This design was run with modified .lib files in place of the original ASAP7 PDK's. Gate delays, capacitances and power were changed (see the excerpt below), so these are not the results of the original ASAP7. The PDK's .lef, .gds and wire RC files are unchanged.

--- config.mk ---
export PLATFORM = asap7
export DESIGN_NAME = turn_stalk_conditioner
export DESIGN_NICKNAME = d
export VERILOG_FILES = /design/src/rtl/turn_stalk_conditioner.sv
export SDC_FILE = /design/constraint.sdc
export NUM_CORES = 1
export LEC_CHECK = 0
export BUFFER_PORTS_ARGS = -buffer_cell BUFx2_ASAP7_75t_R
export CORE_ASPECT_RATIO = 1.5
export CORE_MARGIN = 0.75
export CORE_UTILIZATION = 40
export CORNER = WC
export DETAILED_ROUTE_END_ITERATION = 6
export GPL_ROUTABILITY_DRIVEN = 0
export REMOVE_ABC_BUFFERS = 1
export SETUP_SLACK_MARGIN = 15.0
export SLEW_MARGIN = 20
export SYNTH_ARGS = -nofsm -noshare
export SYNTH_HDL_FRONTEND = slang
export SYNTH_SLANG_ARGS = --single-unit
export TNS_END_PERCENT = 30
export WC_NLDM_LIB_FILES = /design/modified/asap7sc7p5t_AO_RVT_SS_nldm_211120.lib /design/modified/asap7sc7p5t_INVBUF_RVT_SS_nldm_220122.lib /design/modified/asap7sc7p5t_OA_RVT_SS_nldm_211120.lib /design/modified/asap7sc7p5t_SIMPLE_RVT_SS_nldm_211120.lib /design/modified/asap7sc7p5t_SEQ_RVT_SS_nldm_220123.lib
--- constraint.sdc ---
# times in ps, capacitances in fF
create_clock -name clock -period 522 [get_ports clock]
set_input_delay 26.1 -clock clock [delete_from_list [all_inputs] [get_ports clock]]
set_output_delay 26.1 -clock clock [all_outputs]
set_load 2 [all_outputs]
--- src/rtl/turn_stalk_conditioner.sv ---
// Turn-stalk conditioner: synchronizes and debounces the raw left/right stalk
// contacts, then runs a hold/comfort/conflict FSM. The FSM drives mutually
// exclusive turn requests for the rear-lamp sequencer.
module turn_stalk_conditioner #(
  parameter int TICK_DIV    = 50000,
  parameter int DEBOUNCE_MS = 20,
  parameter int TAP_MS      = 500,
  parameter int COMFORT_MS  = 3000
) (
  input  logic clock,
  input  logic reset,
  input  logic stalk_left_raw,
  input  logic stalk_right_raw,
  output logic sign_left,
  output logic sign_right,
  output logic comfort_active,
  output logic conflict
);

  localparam int TICK_W  = (TICK_DIV > 1) ? $clog2(TICK_DIV) : 1;
  localparam int DEB_W   = $clog2(DEBOUNCE_MS + 1);
  localparam int TMAX    = (TAP_MS > COMFORT_MS) ? TAP_MS : COMFORT_MS;
  localparam int TIMER_W = $clog2(TMAX + 1);

  typedef enum logic [2:0] {
    IDLE,
    LEFT_HOLD,
    LEFT_COMFORT,
    RIGHT_HOLD,
    RIGHT_COMFORT,
    CONFLICT
  } state_t;

  logic [TICK_W-1:0]  tick_cnt_reg;
  logic               tick;
  logic [1:0]         raw;
  logic [1:0]         deb;
  logic               dl;
  logic               dr;
  state_t             state_reg;
  state_t             state_next;
  logic [TIMER_W-1:0] timer_reg;

  assign raw  = {stalk_right_raw, stalk_left_raw};
  assign dl   = deb[0];
  assign dr   = deb[1];
  assign tick = (tick_cnt_reg == TICK_W'(TICK_DIV - 1));

  // 1 ms tick generator: counts 0..TICK_DIV-1 and wraps on the tick clock
  always_ff @(posedge clock or posedge reset) begin
    if (reset)     tick_cnt_reg <= '0;
    else if (tick) tick_cnt_reg <= '0;
    else           tick_cnt_reg <= tick_cnt_reg + 1'b1;
  end

  // One synchronizer + debouncer per contact (bit 0 = left, bit 1 = right)
  for (genvar gi = 0; gi < 2; gi++) begin : g_deb
    logic             sync1_reg;
    logic             sync2_reg;
    logic             deb_reg;
    logic [DEB_W-1:0] cnt_reg;

    // Two-flop sync, then flip the debounced level after DEBOUNCE_MS ticks of disagreement
    always_ff @(posedge clock or posedge reset) begin
      if (reset) begin
        sync1_reg <= 1'b0;
        sync2_reg <= 1'b0;
        deb_reg   <= 1'b0;
        cnt_reg   <= '0;
      end else begin
        sync1_reg <= raw[gi];
        sync2_reg <= sync1_reg;
        if (sync2_reg == deb_reg) begin
          cnt_reg <= '0;
        end else if (tick) begin
          if (cnt_reg == DEB_W'(DEBOUNCE_MS - 1)) begin
            deb_reg <= sync2_reg;
            cnt_reg <= '0;
          end else begin
            cnt_reg <= cnt_reg + 1'b1;
          end
        end
      end
    end

    assign deb[gi] = deb_reg;
  end

  // State register
  always_ff @(posedge clock or posedge reset) begin
    if (reset) state_reg <= IDLE;
    else       state_reg <= state_next;
  end

  // Shared timer: cleared on every state entry, counts ticks, saturates at TMAX
  always_ff @(posedge clock or posedge reset) begin
    if (reset)                                   timer_reg <= '0;
    else if (state_next != state_reg)            timer_reg <= '0;
    else if (tick && timer_reg != TIMER_W'(TMAX)) timer_reg <= timer_reg + 1'b1;
  end

  // Next-state logic; an opposite contact or both contacts always win over timeouts
  always_comb begin
    state_next = state_reg;
    case (state_reg)
      IDLE: begin
        if (dl && dr)  state_next = CONFLICT;
        else if (dl)   state_next = LEFT_HOLD;
        else if (dr)   state_next = RIGHT_HOLD;
      end
      LEFT_HOLD: begin
        if (dr)        state_next = CONFLICT;
        else if (!dl)  state_next = (timer_reg < TIMER_W'(TAP_MS)) ? LEFT_COMFORT : IDLE;
      end
      LEFT_COMFORT: begin
        if (dl && dr)  state_next = CONFLICT;
        else if (dl)   state_next = LEFT_HOLD;
        else if (dr)   state_next = RIGHT_HOLD;
        else if (timer_reg == TIMER_W'(COMFORT_MS)) state_next = IDLE;
      end
      RIGHT_HOLD: begin
        if (dl)        state_next = CONFLICT;
        else if (!dr)  state_next = (timer_reg < TIMER_W'(TAP_MS)) ? RIGHT_COMFORT : IDLE;
      end
      RIGHT_COMFORT: begin
        if (dl && dr)  state_next = CONFLICT;
        else if (dr)   state_next = RIGHT_HOLD;
        else if (dl)   state_next = LEFT_HOLD;
        else if (timer_reg == TIMER_W'(COMFORT_MS)) state_next = IDLE;
      end
      CONFLICT: begin
        if (!dl && !dr) state_next = IDLE;
      end
      default: state_next = IDLE;
    endcase
  end

  // Output decode from the registered state only, so requests never glitch
  always_comb begin
    sign_left      = 1'b0;
    sign_right     = 1'b0;
    comfort_active = 1'b0;
    conflict       = 1'b0;
    case (state_reg)
      LEFT_HOLD:     sign_left = 1'b1;
      LEFT_COMFORT:  begin sign_left = 1'b1; comfort_active = 1'b1; end
      RIGHT_HOLD:    sign_right = 1'b1;
      RIGHT_COMFORT: begin sign_right = 1'b1; comfort_active = 1'b1; end
      CONFLICT:      conflict = 1'b1;
      default:       ;
    endcase
  end

endmodule

--- asap7_excerpts/config.mk ---
# From asap7/config.mk (excerpt)
# A value set with ?= is a default, which the design's own settings replace.
export DONT_USE_CELLS          = *x1p*_ASAP7* *xp*_ASAP7*
export DONT_USE_CELLS          += SDF* ICG*
export IO_PLACER_H             ?= M4
export IO_PLACER_V             ?= M5
export MIN_ROUTING_LAYER       ?= M2
export MIN_CLK_ROUTING_LAYER   ?= M4
export MAX_ROUTING_LAYER       ?= M7
--- asap7_excerpts/tech.lef ---
# From asap7/lef/asap7_tech_1x_201209.lef (excerpt)
LAYER M2
  TYPE ROUTING ;
  DIRECTION HORIZONTAL ;
  WIDTH 0.018 ;
  PITCH 0.045 0.036 ;
END M2
LAYER M3
  TYPE ROUTING ;
  DIRECTION VERTICAL ;
  PITCH 0.036 ;
  WIDTH 0.018 ;
END M3
LAYER M4
  TYPE ROUTING ;
  DIRECTION HORIZONTAL ;
  PITCH 0.048 ;
  WIDTH 0.024 ;
END M4
LAYER M5
  TYPE ROUTING ;
  DIRECTION VERTICAL ;
  PITCH 0.048 ;
  WIDTH 0.024 ;
END M5
LAYER M6
  TYPE ROUTING ;
  DIRECTION HORIZONTAL ;
  PITCH 0.064 ;
  WIDTH 0.032 ;
END M6
LAYER M7
  TYPE ROUTING ;
  DIRECTION VERTICAL ;
  PITCH 0.064 ;
  WIDTH 0.032 ;
  TYPE ROUTING ;
  DIRECTION VERTICAL ;
END M7
# From asap7/lef/asap7sc7p5t_28_R_1x_220121a.lef (excerpt)
SITE asap7sc7p5t
  CLASS CORE ;
  SIZE 0.054 BY 0.270 ;
END asap7sc7p5t
--- asap7_excerpts/setRC.tcl ---
# From asap7/setRC.tcl (excerpt)
# kohm/um and fF/um, for estimates until the routed wires are extracted.
set_layer_rc -layer M2 -resistance 4.62311E-02 -capacitance 1.84542E-01
set_layer_rc -layer M3 -resistance 3.63251E-02 -capacitance 1.53955E-01
set_layer_rc -layer M4 -resistance 2.03083E-02 -capacitance 1.89434E-01
set_layer_rc -layer M5 -resistance 1.93005E-02 -capacitance 1.71593E-01
set_layer_rc -layer M6 -resistance 1.18619E-02 -capacitance 1.76146E-01
set_layer_rc -layer M7 -resistance 1.25311E-02 -capacitance 1.47030E-01
set_wire_rc -signal -resistance 3.23151E-02 -capacitance 1.73323E-01
set_wire_rc -clock -resistance 5.13971E-02 -capacitance 1.44549E-01
--- asap7_excerpts/modified/cells.lib ---
/* Modified .lib (not the original ASAP7 values) */
/* Excerpt of the modified library that the flow read. Cells: for some kinds of gate, the type with
   the most total area after synthesis (run 1). It also covers part of the worst setup path after
   synthesis (run 1). Delay tables are given for some arcs of that path, cut to the rows and columns
   near its slews and loads. Of an arc's conditions, only those that set its delay on the path are
   kept. Further tables are examples, with their first few index points only. All files have the
   units and conditions of the first. Everything else is left out. */
/* /design/modified/asap7sc7p5t_AO_RVT_SS_nldm_211120.lib (modified) */
library (asap7sc7p5t_AO_RVT_SS_nldm_211120) {
  delay_model : table_lookup;
  capacitive_load_unit (1,ff);
  leakage_power_unit : "1pW";
  time_unit : "1ps";
  voltage_unit : "1V";
  nom_voltage : 0.63;
  lu_table_template (delay_template_7x7_x1) {
    variable_1 : input_net_transition;
    variable_2 : total_output_net_capacitance;
  }
  cell (AO21x1_ASAP7_75t_R) {
    area : 0.08748;
    leakage_power () {
      value : 957.342;
    }
    pin (Y) {
      direction : output;
      function : "(A1 * A2) + (B)";
    }
    pin (A1) {
      direction : input;
      capacitance : 0.504216;
    }
    pin (A2) {
      direction : input;
      capacitance : 0.517687;
    }
    pin (B) {
      direction : input;
      capacitance : 0.518558;
    }
  }
  cell (AO21x2_ASAP7_75t_R) {
    area : 0.10206;
    pin (Y) {
      direction : output;
      function : "(A1 * A2) + (B)";
      timing () {
        related_pin : "B";
        timing_sense : positive_unate;
        timing_type : combinational;
        when : "(!A1 * A2)";
        cell_fall (delay_template_7x7_x1) {
          index_1 ("5, 10, 20, 40");
          index_2 ("1.44, 2.88");
          values ( \
            "33.0583, 37.6456", \
            "34.1742, 38.7527", \
            "36.1989, 40.7844", \
            "40.4553, 45.0223" \
          );
        }
      }
    }
    pin (A1) {
      direction : input;
      capacitance : 0.504654;
    }
    pin (A2) {
      direction : input;
      capacitance : 0.519092;
    }
    pin (B) {
      direction : input;
      capacitance : 0.519682;
    }
  }
}
/* /design/modified/asap7sc7p5t_INVBUF_RVT_SS_nldm_220122.lib (modified) */
library (asap7sc7p5t_INVBUF_RVT_SS_nldm_211120) {
  lu_table_template (delay_template_7x7_x1) {
    variable_1 : input_net_transition;
    variable_2 : total_output_net_capacitance;
  }
  cell (BUFx2_ASAP7_75t_R) {
    area : 0.0729;
    leakage_power () {
      value : 1584.16;
    }
    pin (Y) {
      direction : output;
      function : "A";
      timing () {
        related_pin : "A";
        timing_sense : positive_unate;
        timing_type : combinational;
        cell_rise (delay_template_7x7_x1) {
          index_1 ("5, 10, 20");
          index_2 ("1.44, 2.88");
          values ( \
            "20.9901, 25.5461", \
            "22.6216, 27.198", \
            "25.7114, 30.2465" \
          );
        }
      }
    }
    pin (A) {
      direction : input;
      capacitance : 0.471045;
    }
  }
  cell (INVx1_ASAP7_75t_R) {
    area : 0.04374;
    leakage_power () {
      value : 586.941;
    }
    pin (Y) {
      direction : output;
      function : "!A";
      timing () {
        related_pin : "A";
        timing_sense : negative_unate;
        timing_type : combinational;
        cell_rise (delay_template_7x7_x1) {
          index_1 ("5, 10, 20");
          index_2 ("0.72, 1.44, 2.88");
          values ( \
            "6.55778, 9.65138, 15.7599", \
            "7.72563, 10.8406, 16.9561", \
            "10.0386, 13.219, 19.3483" \
          );
        }
      }
    }
    pin (A) {
      direction : input;
      capacitance : 0.781334;
    }
  }
}
/* /design/modified/asap7sc7p5t_OA_RVT_SS_nldm_211120.lib (modified) */
library (asap7sc7p5t_OA_RVT_SS_nldm_211120) {
  lu_table_template (delay_template_7x7_x1) {
    variable_1 : input_net_transition;
    variable_2 : total_output_net_capacitance;
  }
  cell (OA211x2_ASAP7_75t_R) {
    area : 0.11664;
    pin (Y) {
      direction : output;
      function : "(A1 * B * C) + (A2 * B * C)";
      timing () {
        related_pin : "A2";
        timing_sense : positive_unate;
        timing_type : combinational;
        cell_fall (delay_template_7x7_x1) {
          index_1 ("20, 40");
          index_2 ("1.44, 2.88, 5.76");
          values ( \
            "50.3547, 56.2118, 65.5413", \
            "55.9197, 61.7764, 71.0919" \
          );
        }
      }
    }
    pin (A1) {
      direction : input;
      capacitance : 0.488719;
    }
    pin (A2) {
      direction : input;
      capacitance : 0.519915;
    }
    pin (B) {
      direction : input;
      capacitance : 0.394137;
    }
    pin (C) {
      direction : input;
      capacitance : 0.405168;
    }
  }
  cell (OAI21x1_ASAP7_75t_R) {
    area : 0.11664;
    leakage_power () {
      value : 1374.63;
    }
    pin (Y) {
      direction : output;
      function : "(!A1 * !A2) + (!B)";
    }
    pin (A1) {
      direction : input;
      capacitance : 1.1105;
    }
    pin (A2) {
      direction : input;
      capacitance : 0.944316;
    }
    pin (B) {
      direction : input;
      capacitance : 1.26096;
    }
  }
}
/* /design/modified/asap7sc7p5t_SIMPLE_RVT_SS_nldm_211120.lib (modified) */
library (asap7sc7p5t_SIMPLE_RVT_SS_nldm_211120) {
  lu_table_template (delay_template_7x7_x1) {
    variable_1 : input_net_transition;
    variable_2 : total_output_net_capacitance;
  }
  power_lut_template (power_template_7x7_x1) {
    variable_1 : input_transition_time;
    variable_2 : total_output_net_capacitance;
  }
  cell (AND2x2_ASAP7_75t_R) {
    area : 0.08748;
    leakage_power () {
      value : 2055.2;
    }
    pin (Y) {
      direction : output;
      function : "(A * B)";
      timing () {
        related_pin : "A";
        timing_sense : positive_unate;
        timing_type : combinational;
        cell_rise (delay_template_7x7_x1) {
          index_1 ("5, 10");
          index_2 ("1.44, 2.88, 5.76");
          values ( \
            "23.5152, 28.2303, 36.5349", \
            "24.7002, 29.413, 37.7234" \
          );
        }
      }
    }
    pin (A) {
      direction : input;
      capacitance : 0.420646;
    }
    pin (B) {
      direction : input;
      capacitance : 0.460965;
    }
  }
  cell (NAND2x1_ASAP7_75t_R) {
    area : 0.08748;
    leakage_power () {
      value : 601.741;
    }
    pin (Y) {
      direction : output;
      function : "(!A) + (!B)";
      timing () {
        related_pin : "A";
        timing_sense : negative_unate;
        timing_type : combinational;
        cell_rise (delay_template_7x7_x1) {
          index_1 ("5, 10");
          index_2 ("0.72, 1.44, 2.88");
          values ( \
            "11.6241, 15.3099, 22.5263", \
            "12.9009, 16.6184, 23.8647" \
          );
        }
      }
      internal_power () {
        related_pin : "B";
        rise_power (power_template_7x7_x1) {
          index_1 ("5, 10");
          index_2 ("0.72, 1.44, 2.88");
          values ( \
            "0.267863, 0.276241, 0.282336", \
            "0.256862, 0.267352, 0.274618" \
          );
        }
      }
    }
    pin (A) {
      direction : input;
      capacitance : 1.23936;
    }
    pin (B) {
      direction : input;
      capacitance : 1.23875;
    }
  }
  cell (NOR2x1_ASAP7_75t_R) {
    area : 0.08748;
    leakage_power () {
      value : 1217.28;
    }
    pin (Y) {
      direction : output;
      function : "(!A * !B)";
      timing () {
        related_pin : "A";
        timing_sense : negative_unate;
        timing_type : combinational;
        cell_rise (delay_template_7x7_x1) {
          index_1 ("5, 10");
          index_2 ("0.72, 1.44");
          values ( \
            "12.9686, 17.2932", \
            "14.4864, 18.8431" \
          );
        }
      }
    }
    pin (A) {
      direction : input;
      capacitance : 1.09064;
    }
    pin (B) {
      direction : input;
      capacitance : 1.10856;
    }
  }
  cell (OR3x1_ASAP7_75t_R) {
    area : 0.08748;
    leakage_power () {
      value : 1297.88;
    }
    pin (Y) {
      direction : output;
      function : "(A) + (B) + (C)";
      timing () {
        related_pin : "C";
        timing_sense : positive_unate;
        timing_type : combinational;
        cell_fall (delay_template_7x7_x1) {
          index_1 ("20, 40");
          index_2 ("0.72, 1.44, 2.88, 5.76");
          values ( \
            "31.0142, 34.7132, 40.7623, 51.1344", \
            "33.4742, 37.1689, 43.1972, 53.5949" \
          );
        }
      }
    }
    pin (A) {
      direction : input;
      capacitance : 0.724916;
    }
    pin (B) {
      direction : input;
      capacitance : 0.674392;
    }
    pin (C) {
      direction : input;
      capacitance : 0.67508;
    }
  }
  cell (OR4x1_ASAP7_75t_R) {
    area : 0.10206;
    pin (Y) {
      direction : output;
      function : "(A) + (B) + (C) + (D)";
      timing () {
        related_pin : "D";
        timing_sense : positive_unate;
        timing_type : combinational;
        cell_fall (delay_template_7x7_x1) {
          index_1 ("20, 40");
          index_2 ("1.44, 2.88, 5.76");
          values ( \
            "44.2353, 50.9991, 62.2015", \
            "46.3755, 53.1339, 64.3359" \
          );
        }
      }
    }
    pin (A) {
      direction : input;
      capacitance : 0.731264;
    }
    pin (B) {
      direction : input;
      capacitance : 0.673042;
    }
    pin (C) {
      direction : input;
      capacitance : 0.667726;
    }
    pin (D) {
      direction : input;
      capacitance : 0.692929;
    }
  }
  cell (OR4x2_ASAP7_75t_R) {
    area : 0.11664;
    pin (Y) {
      direction : output;
      function : "(A) + (B) + (C) + (D)";
      timing () {
        related_pin : "A";
        timing_sense : positive_unate;
        timing_type : combinational;
        cell_fall (delay_template_7x7_x1) {
          index_1 ("40, 80, 160");
          index_2 ("5.76, 11.52, 23.04");
          values ( \
            "59.9925, 72.2347, 93.1126", \
            "67.1883, 79.4278, 100.326", \
            "79.257, 91.784, 112.877" \
          );
        }
      }
    }
    pin (A) {
      direction : input;
      capacitance : 0.729175;
    }
    pin (B) {
      direction : input;
      capacitance : 0.670254;
    }
    pin (C) {
      direction : input;
      capacitance : 0.667123;
    }
    pin (D) {
      direction : input;
      capacitance : 0.690736;
    }
  }
  cell (OR5x2_ASAP7_75t_R) {
    area : 0.13122;
    pin (Y) {
      direction : output;
      function : "(A) + (B) + (C) + (D) + (E)";
      timing () {
        related_pin : "E";
        timing_sense : positive_unate;
        timing_type : combinational;
        cell_fall (delay_template_7x7_x1) {
          index_1 ("20, 40, 80");
          index_2 ("2.88, 5.76, 11.52");
          values ( \
            "65.6155, 74.0765, 87.3673", \
            "67.7069, 76.1442, 89.451", \
            "71.1326, 79.5457, 92.8097" \
          );
        }
      }
    }
    pin (A) {
      direction : input;
      capacitance : 0.636739;
    }
    pin (B) {
      direction : input;
      capacitance : 0.570336;
    }
    pin (C) {
      direction : input;
      capacitance : 0.568156;
    }
    pin (D) {
      direction : input;
      capacitance : 0.57125;
    }
    pin (E) {
      direction : input;
      capacitance : 0.621088;
    }
  }
  cell (TIEHIx1_ASAP7_75t_R) {
    area : 0.04374;
    leakage_power () {
      value : 0.857675;
    }
    pin (H) {
      direction : output;
      function : "1";
    }
  }
  cell (XOR2x2_ASAP7_75t_R) {
    area : 0.16038;
    leakage_power () {
      value : 3192.78;
    }
    pin (Y) {
      direction : output;
      function : "(A * !B) + (!A * B)";
      timing () {
        related_pin : "A";
        timing_sense : positive_unate;
        timing_type : combinational;
        when : "!B";
        cell_rise (delay_template_7x7_x1) {
          index_1 ("5, 10");
          index_2 ("1.44, 2.88");
          values ( \
            "22.0297, 26.1015", \
            "23.0011, 27.0642" \
          );
        }
      }
      internal_power () {
        related_pin : "B";
        when : "!A";
        rise_power (power_template_7x7_x1) {
          index_1 ("5, 10");
          index_2 ("1.44, 2.88, 5.76");
          values ( \
            "0.211325, 0.217789, 0.225053", \
            "0.210028, 0.216231, 0.223555" \
          );
        }
      }
    }
    pin (A) {
      direction : input;
      capacitance : 1.03365;
    }
    pin (B) {
      direction : input;
      capacitance : 1.09941;
    }
  }
}
/* /design/modified/asap7sc7p5t_SEQ_RVT_SS_nldm_220123.lib (modified) */
library (asap7sc7p5t_SEQ_RVT_SS_nldm_220123) {
  lu_table_template (delay_template_7x7) {
    variable_1 : input_net_transition;
    variable_2 : total_output_net_capacitance;
  }
  power_lut_template (passive_power_template_7x1) {
    variable_1 : input_transition_time;
  }
  cell (DFFASRHQNx1_ASAP7_75t_R) {
    area : 0.37908;
    leakage_power () {
      value : 3363.69;
    }
    pin (QN) {
      direction : output;
      function : "IQN";
      timing () {
        related_pin : "CLK";
        timing_sense : non_unate;
        timing_type : rising_edge;
        cell_fall (delay_template_7x7) {
          index_1 ("5, 10, 20");
          index_2 ("2.88, 5.76, 11.52");
          values ( \
            "63.3753, 75.9108, 95.8371", \
            "64.5075, 77.0345, 96.9827", \
            "66.7541, 79.2866, 99.2226" \
          );
        }
      }
    }
    pin (CLK) {
      direction : input;
      capacitance : 0.460021;
      internal_power () {
        when : "(!D * !RESETN * !SETN * !QN)";
        rise_power (passive_power_template_7x1) {
          index_1 ("5, 10");
          values ( \
            "0.392696, 0.389788" \
          );
        }
      }
    }
    pin (D) {
      direction : input;
      capacitance : 0.55948;
    }
    pin (RESETN) {
      direction : input;
      capacitance : 0.746267;
    }
    pin (SETN) {
      direction : input;
      capacitance : 1.08799;
    }
    ff (IQN,IQNN) {
      clear : "!SETN";
      clocked_on : "CLK";
      next_state : "!D";
      preset : "!RESETN";
    }
  }
}
The following results are with the modified .lib, not the original.
[Word level (Yosys, flattened, before mapping)]
Index checks and enable logic that the tools add are counted.
Widths: inputs -> output; s select.
Cells by class
  mux-type cells: 31
  add/sub/neg operators: 4
  bitwise logic cells: 2
  magnitude comparators: 1
  equal/unequal tests: 13
  reduce and logical (&&, ||, !) cells: 14
Operator list (count)
  $mux 3: 16
  $mux 5: 6
  $mux 12: 2
  $pmux 3 s6: 1
  $add 16x1->16 const B: 1
  $eq 16x16->1 const B: 1
  $mux 16: 1
  $add 12x1->12 const B: 1
  $eq 12x12->1 const B: 1
  $lt 12x9->1 const B: 1
  $ne 12x12->1 const B: 1
  $add 5x1->5 const B: 2
  $eq 5x5->1 const B: 2
  $eq 3x2->1 const B: 2
  $eq 3x3->1 const B: 2
  $reduce_and 3->1: 2
  $reduce_bool 2->1: 3
  $reduce_or 2->1: 3
  $mux 1: 4
  $eq 3x1->1 const B: 1
  $logic_and 1x1->1: 3
  $logic_not 3->1: 1
  $ne 3x3->1: 1
  $eq 1x1->1: 2
  3 further kinds: 5
Word-level totals
  word-level logic and storage cells: 76
  output and inout bits: 4
  bits in registers: 47

[Logic depth before layout (Yosys ltp)]
Gate-level depths: netlist (run 1).
  depth after elaboration: 8
  gate-level depth with buffers: 9
  mapped depth without buffers: 6

[Worst setup path before layout (run 1)]
OpenSTA, ideal clock, no wires.
  kind: flip-flop to flip-flop
  start: register tick_cnt_reg[0]
  end: register tick_cnt_reg[15]
  setup slack: 143.9 ps
  data required time: 515.0 ps
  path buffers: 0
  cell stages (with the launch flop): 7
  arrival: 371.1 ps
  path through: DFFASRHQNx1 > OR4x2 > OR5x2 > OR4x1 > OR3x1 > OA211x2 > AO21x2
On the way
  longest elaborated chain between the ends: 2
  elaborated cells between the ends (all ways): 3
RTL lines
  start, declared: RTL line 34  | logic [TICK_W-1:0] tick_cnt_reg;
  start signal, assigned: RTL line 53  | else tick_cnt_reg <= tick_cnt_reg + 1'b1;
  $add 16x1->16 / $eq 16x16->1 (equally long branches): RTL line 53, 47
  $mux 16 *: RTL line 52  | else if (tick) tick_cnt_reg <= '0;
Every way passes the cells marked *; elsewhere a longest branch is shown, timed or not.
A chain may end at the register's enable or synchronous reset.

[Worst setup path in the final report (run 1)]
  start: register state_reg[1]
  end: register timer_reg[2]
On the way
  longest elaborated chain between the ends: 7
  elaborated cells between the ends (all ways): 25
RTL lines
  start, declared: RTL line 40  | state_t state_reg;
  start signal, assigned: RTL line 92  | else state_reg <= state_next;
  $mux 3: RTL line 119, 129
  $mux 3 (on tied branches): RTL line 128, 118
  $mux 3 (on tied branches): RTL line 127, 117
  $mux 3 (on tied branches): RTL line 126, 116
  $pmux 3 s6: RTL line 105  | case (state_reg)
  $ne 3x3->1 *: RTL line 98  | else if (state_next != state_reg) timer_reg <= '0;
  $mux 12 / $reduce_bool 2->1 (equally long branches)
  end signal, assigned: RTL line 99  | else if (tick && timer_reg != TIMER_W'(TMAX)) timer_reg <= timer_reg + 1'b1;
  end, declared: RTL line 42  | logic [TIMER_W-1:0] timer_reg;
Marked as above.

[Use of the excerpt's cells after synthesis (run 1)]
Cells by type
  DFFASRHQNx1: count 47, area of all instances 17.817 µm²
  XOR2x2: count 15, area of all instances 2.406 µm²
  NAND2x1: count 20, area of all instances 1.750 µm²
  OR3x1: count 18, area of all instances 1.575 µm²
  AND2x2: count 16, area of all instances 1.400 µm²
  BUFx2: count 17, area of all instances 1.239 µm²
  OAI21x1: count 10, area of all instances 1.166 µm²
  INVx1: count 21, area of all instances 0.919 µm²
  OR4x1: count 9, area of all instances 0.919 µm²
  AO21x1: count 8, area of all instances 0.700 µm²
  NOR2x1: count 4, area of all instances 0.350 µm²
  OA211x2: count 3, area of all instances 0.350 µm²
  OR5x2: count 2, area of all instances 0.262 µm²
  OR4x2: count 2, area of all instances 0.233 µm²
  AO21x2: count 1, area of all instances 0.102 µm²
  TIEHIx1: count 1, area of all instances 0.044 µm²
  types not in the excerpt (14): count 58, area of all instances 6.532 µm²
  all cells: count 252, area of all instances 37.762 µm²

[Cell delays on the worst setup path before layout (run 1)]
OpenSTA, ideal clock, no wires.
Start of the path
  kind: flip-flop to flip-flop
  clock arrival at the launching flip-flop: 0.0 ps
Arc by arc
  DFFASRHQNx1: timing arc CLK->QN, edges rise->fall, slew at the input 0.0 ps, output load 4.14 fF, arc delay 67.7 ps
  OR4x2: timing arc A->Y, edges fall->fall, slew at the input 43.8 ps, output load 6.07 fF, arc delay 61.3 ps
  OR5x2: timing arc E->Y, edges fall->fall, slew at the input 35.1 ps, output load 4.04 fF, arc delay 70.6 ps
  OR4x1: timing arc D->Y, edges fall->fall, slew at the input 31.8 ps, output load 2.26 fF, arc delay 49.4 ps
  OR3x1: timing arc C->Y, edges fall->fall, slew at the input 25.5 ps, output load 2.72 fF, arc delay 40.7 ps
  OA211x2: timing arc A2->Y, edges fall->fall, slew at the input 25.7 ps, output load 0.52 fF, arc delay 48.2 ps
  AO21x2: timing arc B->Y, edges fall->fall, slew at the input 19.0 ps, output load 0.55 fF, arc delay 33.2 ps
End of the path
  arrival: 371.1 ps
  data required time: 515.0 ps
  setup slack: 143.9 ps

The following results are with the modified .lib, not the original.
==> results of run 1 <==
[cell type report]
class / count / area [um2]
clock buffer: 7 / 0.846
tap: 86 / 2.51
timing repair buffer: 12 / 0.875
multi-input combinational: 165 / 17.7
inverter: 21 / 0.933
tie: 47 / 2.06
fill: 499 / 48.8
sequential: 47 / 17.8
[cell families (layout without fill, tap and decap cells)]
family,after synthesis,count (layout)
xor gates and xnor gates,21,21
DFF,47,47
buffers and inverters,39,40
other,1,47
and+or+nand+nor,109,109
AOI/OAI and AO/OA,35,35
[synthesized netlist by cell type (4+ instances only)]
master	count	share of area [%]
XOR2x2	15	6.4
AND2x2	16	3.7
AND5x1	4	1.2
OAI21x1	10	3.1
BUFx2	17	3.3
DFFASRHQNx1	47	47
AOI21x1	4	1.2
NOR2x1	4	0.93
OR4x1	9	2.4
OR5x1	5	1.5
INVx1	21	2.4
OR2x2	7	1.6
XNOR2x2	6	2.5
OR3x1	18	4.2
NAND2x1	20	4.6
AND3x1	16	3.7
AO21x1	8	1.9
[metal layers]
layer	global-route usage (%)	share of wire, %
M2	12.1	38
M3	13.4	56
M4	1.51	3.8
M5	2.18	2.3
M6	0	0
M7	0	0
[worst max path at each step]
stage / start / end / slack, ps / depth (start not counted)
finish: state_reg[1] / timer_reg[2] / 102 / 6
global route: state_reg[1] / timer_reg[2] / 87 / 6
CTS: state_reg[1] / timer_reg[2] / 103 / 6
detailed placement: state_reg[1] / timer_reg[0] / 107 / 6
global placement: state_reg[1] / timer_reg[2] / 111 / 6
floorplan: tick_cnt_reg[0] / tick_cnt_reg[15] / 144 / 6
[worst max-delay path, stage by stage (launching register included)]
cell	delay, ps
DFFASRHQNx1	91
INVx1	32
AND3x1	40
AND5x1	61
OR3x1	21
AOI211x1	72
OA211x2	96
[power by group through the flow]
| stage | Combinational, mW | Sequential, mW | Clock (mW) |
|---|---|---|---|
| 2_1_floorplan | 0.00420 | 0.0930 | 0 |
| 3_3_place_gp | 0.00501 | 0.0930 | 0 |
| 3_5_place_dp | 0.00500 | 0.0930 | 0 |
| 4_1_cts | 0.00543 | 0.0903 | 0.0539 |
| 5_1_grt | 0.00609 | 0.0902 | 0.0564 |
| 6_report | 0.00560 | 0.0904 | 0.0521 |
[per-stage QoR]
stage | area [um2] | util [%] | hold WS [ps]
floorplan | 38.4 | - | 14.6
global placement | 41.5 | 45.3 | 35.8
detailed placement | 41.5 | 45.3 | 36.0
CTS | 42.6 | 46.6 | 1.05
global route | 42.7 | 46.6 | 1.12
finish | 42.7 | 46.6 | 4.75
==> results.json, run 1 <==
{
  "fin_skew_ps": 5.51,
  "synth_compound_area_share_pct": 10.7,
  "finalHoldViolations": 0,
  "rsz0062_at_grt": "no",
  "design_power_total_uw": 148,
  "r2r_slack_ps": 102,
  "power_density_mw_per_mm2": 3470,
  "die_w_um": 9.43,
  "num_vias": 2339,
  "r2r_start": "state_reg[1]",
  "diodes": 0,
  "grt_usage_pct": 6.06,
  "timing.final.crit_share_pct": 80.4,
  "synth_comb_area_leader": "simple AND/OR/NAND/NOR gates",
  "drc": 0,
  "synth.ff_latch_count": 47,
  "min_from": "stalk_left_raw",
  "report.final.setup_viol": 0,
  "maxSlewViolCount": 0,
  "grt_pass1_wl_um": 989,
  "period_needed_ps": 420,
  "clk_pin_slew_worst_paths_ps": 33,
  "design.core.area_um2": 91.5,
  "clock_power_share_pct": 35.2,
  "nets": 303,
  "cts_setup_buffers": 0,
  "worst_pin_slew_ps": 216,
  "r2r_end": "timer_reg[2]",
  "start_util_pct": 41.3,
  "layout_common_cells": "DFFASRHQNx1, TIEHIx1, INVx1, NAND2x1, OR3x1",
  "grt_overflow": 0,
  "cts-root-buf": "BUFx4",
  "wl_m4_um": 22,
  "numPlacedInstances": 373,
  "drt-m2-wl_um": 216,
  "wl_um": 574,
  "die_y_um": 13.4,
  "hold_class": "in -> reg",
  "drive_gt1_share_pct": 26.4,
  "cts_num_sinks": 47,
  "grt_pass1_vias": 2257,
  "switching_share_pct": 20.4,
  "clock_latency_ps": 71,
  "finalSetupTns_ps": 0,
  "htree_levels": 2,
  "grt_max_degree": 48,
  "hold-path-endpoint": "g_deb[0].sync1_reg",
  "hold_depth": 3,
  "slew-limit-headroom_pct": 32.4,
  "p_int_uw": 118,
  "peakVddDrop_mv": 1.14,
  "drv_cap": 0,
  "status": "finished clean",
  "fp-row-count": 43,
  "routed-wl-m3_um": 322,
  "wl_per_cell_um": 1.49,
  "synth_fa_ha_area_share_pct": 0,
  "synth_seq_area_share_pct": 47.2,
  "area_growth_pct": 13.1,
  "power_leakage_nw": 381,
  "cts_buffers": 5,
  "worstSetupEndpointType": "flip-flop",
  "syn_inst": 252,
  "ios": 8,
  "cts_resized": 0,
  "routed_via_density": 6.08,
  "timing.fmax_mhz": 2380,
  "synth-main-ff-cell": "DFFASRHQNx1",
  "p_sw_uw": 30.2,
  "seq_power_share_pct": 61.0,
  "dp_hpwl_um": 409,
  "dr.pass1.iters": 4,
  "fin_ws_ps": 102,
  "dieArea_um2": 126,
  "cp_data_arrival_time_ps": 485,
  "worst_setup_path_start_kind": "flip-flop",
  "ys_warn_count": 1,
  "async_reset_ff_share_pct": 100,
  "path_class": "reg -> reg",
  "required_ps": 587,
  "cp_max_fo": 12,
  "cts_buffer_depth": 2,
  "holdBufCountCts": 4,
  "ff2ff_path_depth": 6,
  "synth-simple-area-share_pct": 27.2,
  "synth_xor_area_share_pct": 8.92,
  "dp_slack_ps": 107,
  "cts_tree": "done",
  "largest_reg_flops": 16,
  "portBuffers": 7,
  "netlist_area_um2": 37.8,
  "finalNonFillerCells": 385,
  "antenna_left": 0,
  "power_frac_comb_pct": 3.8,
  "synth_cell_types": 30,
  "avgSynthCellArea_um2": 0.150,
  "drt_iter0_drc": 59
}
No activity file was read; power rests on OpenSTA's default activity.
==> run 2, diff against run 1 <==
- ABC_AREA: unset -> 1
- clock period: 522 -> 360 ps (I/O delays scaled with it)
The following results are with the modified .lib, not the original.
==> run 2 against run 1 <==
Compared with the run above: worst setup slack got worse by 77 ps; clock skew fell by 0.26 ps; synthesized cell count rose by 15%; global-route usage rose by 0.32 points; wire length rose by 19%; critical path depth rose by 3; die area rose by 12%; critical endpoint is now timer_reg[3]; largest power group unchanged.
==> results.json, run 2 <==
{
  "status": "finished clean",
  "dp_hpwl_um": 515,
  "required_ps": 426,
  "timing.fmax_mhz": 2990,
  "async_reset_ff_share_pct": 100,
  "fin_area_um2": 49.7,
  "p_int_uw": 184,
  "synth_cell_types": 36,
  "seq_power_share_pct": 56.5,
  "yosysMostFrequentCell": "DFFASRHQNx1",
  "ff2ff_path_depth": 9,
  "power_frac_comb_pct": 4.0,
  "largest_reg_flops": 16,
  "slew-limit-headroom_pct": 33.0,
  "power_leakage_nw": 477,
  "maxSlewViolCount": 0,
  "clock_power_share_pct": 39.5,
  "report.final.setup_viol": 0,
  "finalHoldViolations": 0,
  "critPathLaunch": "state_reg[1]",
  "nets": 366,
  "cts_tree": "done",
  "fp-row-count": 46,
  "max_stage_delay_ps": 79,
  "routed_via_density": 5.78,
  "crit_path_frequent_cell": "AOI21x1",
  "clock_latency_ps": 71,
  "switching_share_pct": 20.6,
  "yosysTopAreaCell": "DFFASRHQNx1",
  "avgSynthCellArea_um2": 0.147,
  "fin_util_pct": 47.5,
  "wl_per_cell_um": 1.51,
  "dieArea_um2": 141,
  "rsz0062_at_grt": "no",
  "synth-main-ff-cell": "DFFASRHQNx1",
  "synth_area_leaders": "DFFASRHQNx1, XOR2x2, OR3x1",
  "num_vias": 2631,
  "die_w_um": 9.95,
  "design.core.area_um2": 105,
  "peakVddDrop_mv": 1.98,
  "grt_usage_pct": 6.38,
  "antenna_left": 0,
  "period_needed_ps": 335,
  "yosysTopAreaCellShare_pct": 41.6,
  "crit_buf_inv": 3,
  "synth.ff_latch_count": 47,
  "dr.pass1.iters": 2,
  "slowest_stage": "DFFASRHQNx1",
  "portBuffers": 7,
  "path_class": "reg -> reg",
  "worstSetupEndpointType": "flip-flop",
  "layout_common_cells": "DFFASRHQNx1, TIEHIx1, INVx1",
  "cts_num_sinks": 47,
  "ios": 8,
  "power_density_mw_per_mm2": 4670,
  "start_util_pct": 41.0,
  "finalSetupTns_ps": 0,
  "clk_pin_slew_worst_paths_ps": 36,
  "worst_setup_path_start_kind": "flip-flop",
  "timing.final.crit_share_pct": 93.0,
  "cts-root-buf": "BUFx4",
  "syn_inst": 291,
  "fin_skew_ps": 5.25,
  "cts_buffer_depth": 2,
  "r2r_start": "state_reg[1]",
  "synth_common_cells": "DFFASRHQNx1, INVx1, OR3x1",
  "worst_hold_slack_ps": 11.0,
  "hold_class": "in -> async",
  "grt_overflow": 0,
  "cpLargestDelayFamily": "simple AND/OR/NAND/NOR gates",
  "path_cells": "INVx2, AND3x1, INVx1, AOI21x1, OAI21x1, NAND3x1, AOI21x1, BUFx6f, AND3x4",
  "synth_seq_area_share_pct": 41.6,
  "worst_pin_slew_ps": 214,
  "drc": 0,
  "post_dp_cell_area_um2": 47.9,
  "die_y_um": 14.2,
  "cts_buffers": 5,
  "drv_cap": 0,
  "area_growth_pct": 15.9,
  "netlist_area_um2": 42.9,
  "n_fill_cell": 543,
  "drive_gt1_share_pct": 26.7,
  "cp_num_cells": 9,
  "diodes": 0,
  "cp_max_fo": 12,
  "grt_max_degree": 48,
  "wl_um": 685,
  "htree_levels": 2,
  "p_sw_uw": 47.7,
  "cp_data_arrival_time_ps": 401,
  "grt_pass1_vias": 2605,
  "ys_warn_count": 1,
  "drt_iter0_drc": 36,
  "grt_pass1_wl_um": 1150
}
[run 2: kinds of logic (layout without fill, tap and decap cells)]
logic type      after synthesis  count (layout)  share of synthesized area [%]
simple gates                125             125                           30.8
buf+inv                      57              82                           8.40
flops                        47              47                           41.6
compound gates               37              37                           10.2
xor+xnor                     24              25                           8.98
other cells                   1              47                          0.102
[run 2: metal layers]
layer	wire length, um	GRT usage (%)	part of all wire, %	up-vias
M1	-	-	-	1055
M3	406	15.2	59	50
M2	247	12.1	36	1516
M7	0	0	0	-
M6	0	0	0	0
M4	20	1.36	2.9	10
M5	11	1.90	1.6	0
[run 2: worst paths after layout]
path | endpoint | slack, ps
min in group clock | g_deb[1].sync1_reg | 17
max in group asynchronous | g_deb[0].cnt_reg[1] | 307
max reg2reg | timer_reg[3] | 25
min reg2reg | g_deb[1].sync2_reg | 40
min | g_deb[1].sync2_reg | 11
max | timer_reg[3] | 25
[run 2: layout make-up]
| class | count | area, um2 | area share [%] |
|---|---|---|---|
| Clock buffer | 8 | 1.11 | 2.23 |
| Inverter | 45 | 2.03 | 4.08 |
| Multi-Input combinational cell | 187 | 21.6 | 43.4 |
| Timing Repair Buffer | 29 | 2.41 | 4.84 |
| Tap cell | 92 | 2.68 | 5.40 |
| Tie cell | 47 | 2.06 | 4.14 |
| Sequential cell | 47 | 17.8 | 35.9 |
[run 2: power groups by stage]
stage               combinational, mW  sequential [mW]  clock, mW
global placement              0.00841            0.135          0
floorplan                     0.00707            0.135          0
CTS                           0.00932            0.131     0.0933
global route                   0.0101            0.131     0.0963
finish                        0.00934            0.131     0.0915
detailed placement            0.00837            0.135          0
[run 2: repair_timing]
item | 4_1_cts | 5_1_grt
setup buffers | 1 | 0
gates resized for setup | 0 | 2
pin swaps | 0 | 1
endpoints found under the hold margin | 2 | 0
hold buffers | 6 | 0
cloned | 0 | 1
endpoints found under the setup margin | 2 | 12
[run 2: metrics by stage]
| step | power, mW | setup slack [ps] | instances |
|---|---|---|---|
| floorplan | 0.142 | 20.6 | 325 |
| global placement | 0.143 | 26.0 | 439 |
| detailed placement | 0.143 | 20.7 | 439 |
| CTS | 0.234 | 17.4 | 454 |
| global route | 0.237 | 15.9 | 455 |
| finish | 0.232 | 25.0 | 455 |
==> run 3, diff against run 2 <==
- ABC_AREA: 1 -> unset
The following results are with the modified .lib, not the original.
==> run 3 against run 2 <==
Compared with the run above: first-iteration DRC count increased by 36%; clock skew decreased by 0.19 ps; sequential cell count unchanged; total power decreased by 11%; combinational power decreased by 13%; clock power decreased by 26%; sequential share of layout area increased by 3.1 points; final cell count decreased by 7.7%; critical path depth decreased by 3; critical endpoint is now timer_reg[11]; largest cell class is now sequential cells; largest power group unchanged.
==> results.json, run 3 (same netlist as run 1, synthesis figures left out) <==
{
  "worst_setup_path_start_kind": "flip-flop",
  "slew-limit-headroom_pct": 31.6,
  "clk_pin_slew_worst_paths_ps": 35,
  "path_cells": "OR2x4, OR5x1, OR5x2, OR4x1, XNOR2x2, AND2x2",
  "rsz0062_at_grt": "yes",
  "cp_num_cells": 6,
  "start_util_pct": 41.3,
  "diodes": 0,
  "num_vias": 2463,
  "ff2ff_path_depth": 6,
  "required_ps": 412,
  "cts_buffers": 5,
  "fin_util_pct": 49.9,
  "dieArea_um2": 126,
  "critPathLaunch": "tick_cnt_reg[9]",
  "r2r_start": "tick_cnt_reg[9]",
  "dr.pass1.iters": 2,
  "grt.m3_usage_pct": 14.1,
  "layout_common_cells": "DFFASRHQNx1, TIEHIx1, BUFx3",
  "worst_pin_slew_ps": 219,
  "max_stage_delay_ps": 66,
  "timing.fmax_mhz": 2890,
  "timing.final.crit_share_pct": 96.0,
  "hold_class": "in -> async",
  "r2r_end": "timer_reg[11]",
  "power_density_mw_per_mm2": 4520,
  "power_leakage_nw": 452,
  "cts_tree": "done",
  "grt.busiest_layer": "M3",
  "area_growth_pct": 21.0,
  "grt_pass1_vias": 2385,
  "cts-root-buf": "BUFx4",
  "clock_latency_ps": 71,
  "routed_via_density": 5.86,
  "fp-row-count": 43,
  "largest_reg_flops": 16,
  "grt_pass1_wl_um": 1020,
  "die_y_um": 13.4,
  "ios": 8,
  "worstSetupEndpointType": "flip-flop",
  "m4_usage_pct": 1.41,
  "drc": 0,
  "finalSetupTns_ps": 0,
  "fin_skew_ps": 5.06,
  "wl_um": 613,
  "drive_gt1_share_pct": 34.1,
  "status": "finished clean",
  "design.core.area_um2": 91.5,
  "peakVddDrop_mv": 2.02,
  "cts_buffer_depth": 2,
  "period_needed_ps": 346,
  "path_class": "reg -> reg",
  "cp-endpoint": "timer_reg[11]",
  "dp_hpwl_um": 441,
  "drv_cap": 0,
  "groute.layer.m2.usage_pct": 12.5,
  "grt_overflow": 0,
  "slowest_stage": "OR5x2",
  "dp_slack_ps": 9.43,
  "cp_max_fo": 5,
  "grt_max_degree": 48,
  "nets": 337,
  "antenna_left": 0,
  "cp_data_arrival_time_ps": 398,
  "report.final.setup_viol": 0,
  "cpLargestDelayFamily": "simple AND/OR/NAND/NOR gates",
  "r2r_slack_ps": 14,
  "fin_ws_ps": 14.3,
  "cts_num_sinks": 47,
  "drt_iter0_drc": 49,
  "maxSlewViolCount": 0,
  "grt_usage_pct": 6.23,
  "htree_levels": 2,
  "wl_per_cell_um": 1.46,
  "finalHoldViolations": 0,
  "portBuffers": 7,
  "crit_buf_inv": 0,
  "die_w_um": 9.43
}
[run 3: changes by cell type in the layout (fill, tap and decap cells not counted), moves of 5 or more]
cell	previous run	this run
INVx1	41	20
AND2x2	2	16
BUFx3	15	29
AND3x4	10	0
XOR2x2	24	15
OR3x1	26	18
NOR2x1	11	4
AND3x1	21	16
XNOR2x2	1	6
[run 3: worst min-delay path by stage]
stage,end,slack (ps),from,cells past startpoint
3_3_place_gp,g_deb[1].sync1_reg,28,stalk_right_raw,1
2_1_floorplan,g_deb[0].sync1_reg,6,stalk_left_raw,0
3_5_place_dp,g_deb[1].sync1_reg,28,stalk_right_raw,1
6_report,tick_cnt_reg[3],12,reset,2
4_1_cts,g_deb[0].sync1_reg,15,stalk_left_raw,4
5_1_grt,g_deb[1].sync1_reg,15,stalk_right_raw,4
[run 3: metrics by stage]
stage / hold slack [ps] / cells / area, um2 / power [mW]
4_1_cts: 15.2 / 415 / 45.2 / 0.208
6_report: 11.5 / 420 / 45.7 / 0.207
3_5_place_dp: 27.9 / 400 / 43.9 / 0.142
5_1_grt: 14.8 / 420 / 45.7 / 0.212
2_1_floorplan: 6.50 / 280 / 38.4 / 0.141
3_3_place_gp: 27.7 / 400 / 43.9 / 0.142
[run 3: layer usage]
metal  vias up  wire [um]
M4          12         25
M1         973          -
M3          71        350
M5           0         11
M2        1407        224
M6           0          0
M7           -          0
[run 3: layout make-up]
cell class / instances / area [um2]
clock buffers: 7 / 0.656
clock inverters: 1 / 0.0583
fillers: 510 / 45.8
inverters: 21 / 0.933
multi-input cells: 166 / 17.8
flip-flops and latches: 47 / 17.8
well taps: 86 / 2.51
tie cells: 47 / 2.06
repair buffers: 45 / 3.92
[run 3: report_power, final]
group / internal [mW] / switching, mW
combinational: 0.00168 / 0.00612
sequential: 0.131 / 0.000315
clock: 0.0285 / 0.0390
total: 0.161 / 0.0454
[run 3: worst reg2reg max path, delay by kind of cell, from the launching register on]
family | cells | stage delay [ps]
and+or+nand+nor | 5 | 237
DFF | 1 | 61
xor gates and xnor gates | 1 | 30
[run 3: timing repair]
item                                    in CTS  in global routing
resized for setup                            1                  0
setup buffers                                1                  4
pin swaps                                    1                  2
gates cloned                                 0                  1
endpoints found under the setup margin       9                 16
hold buffers                                 6                  0
endpoints found under the hold margin        2                  0
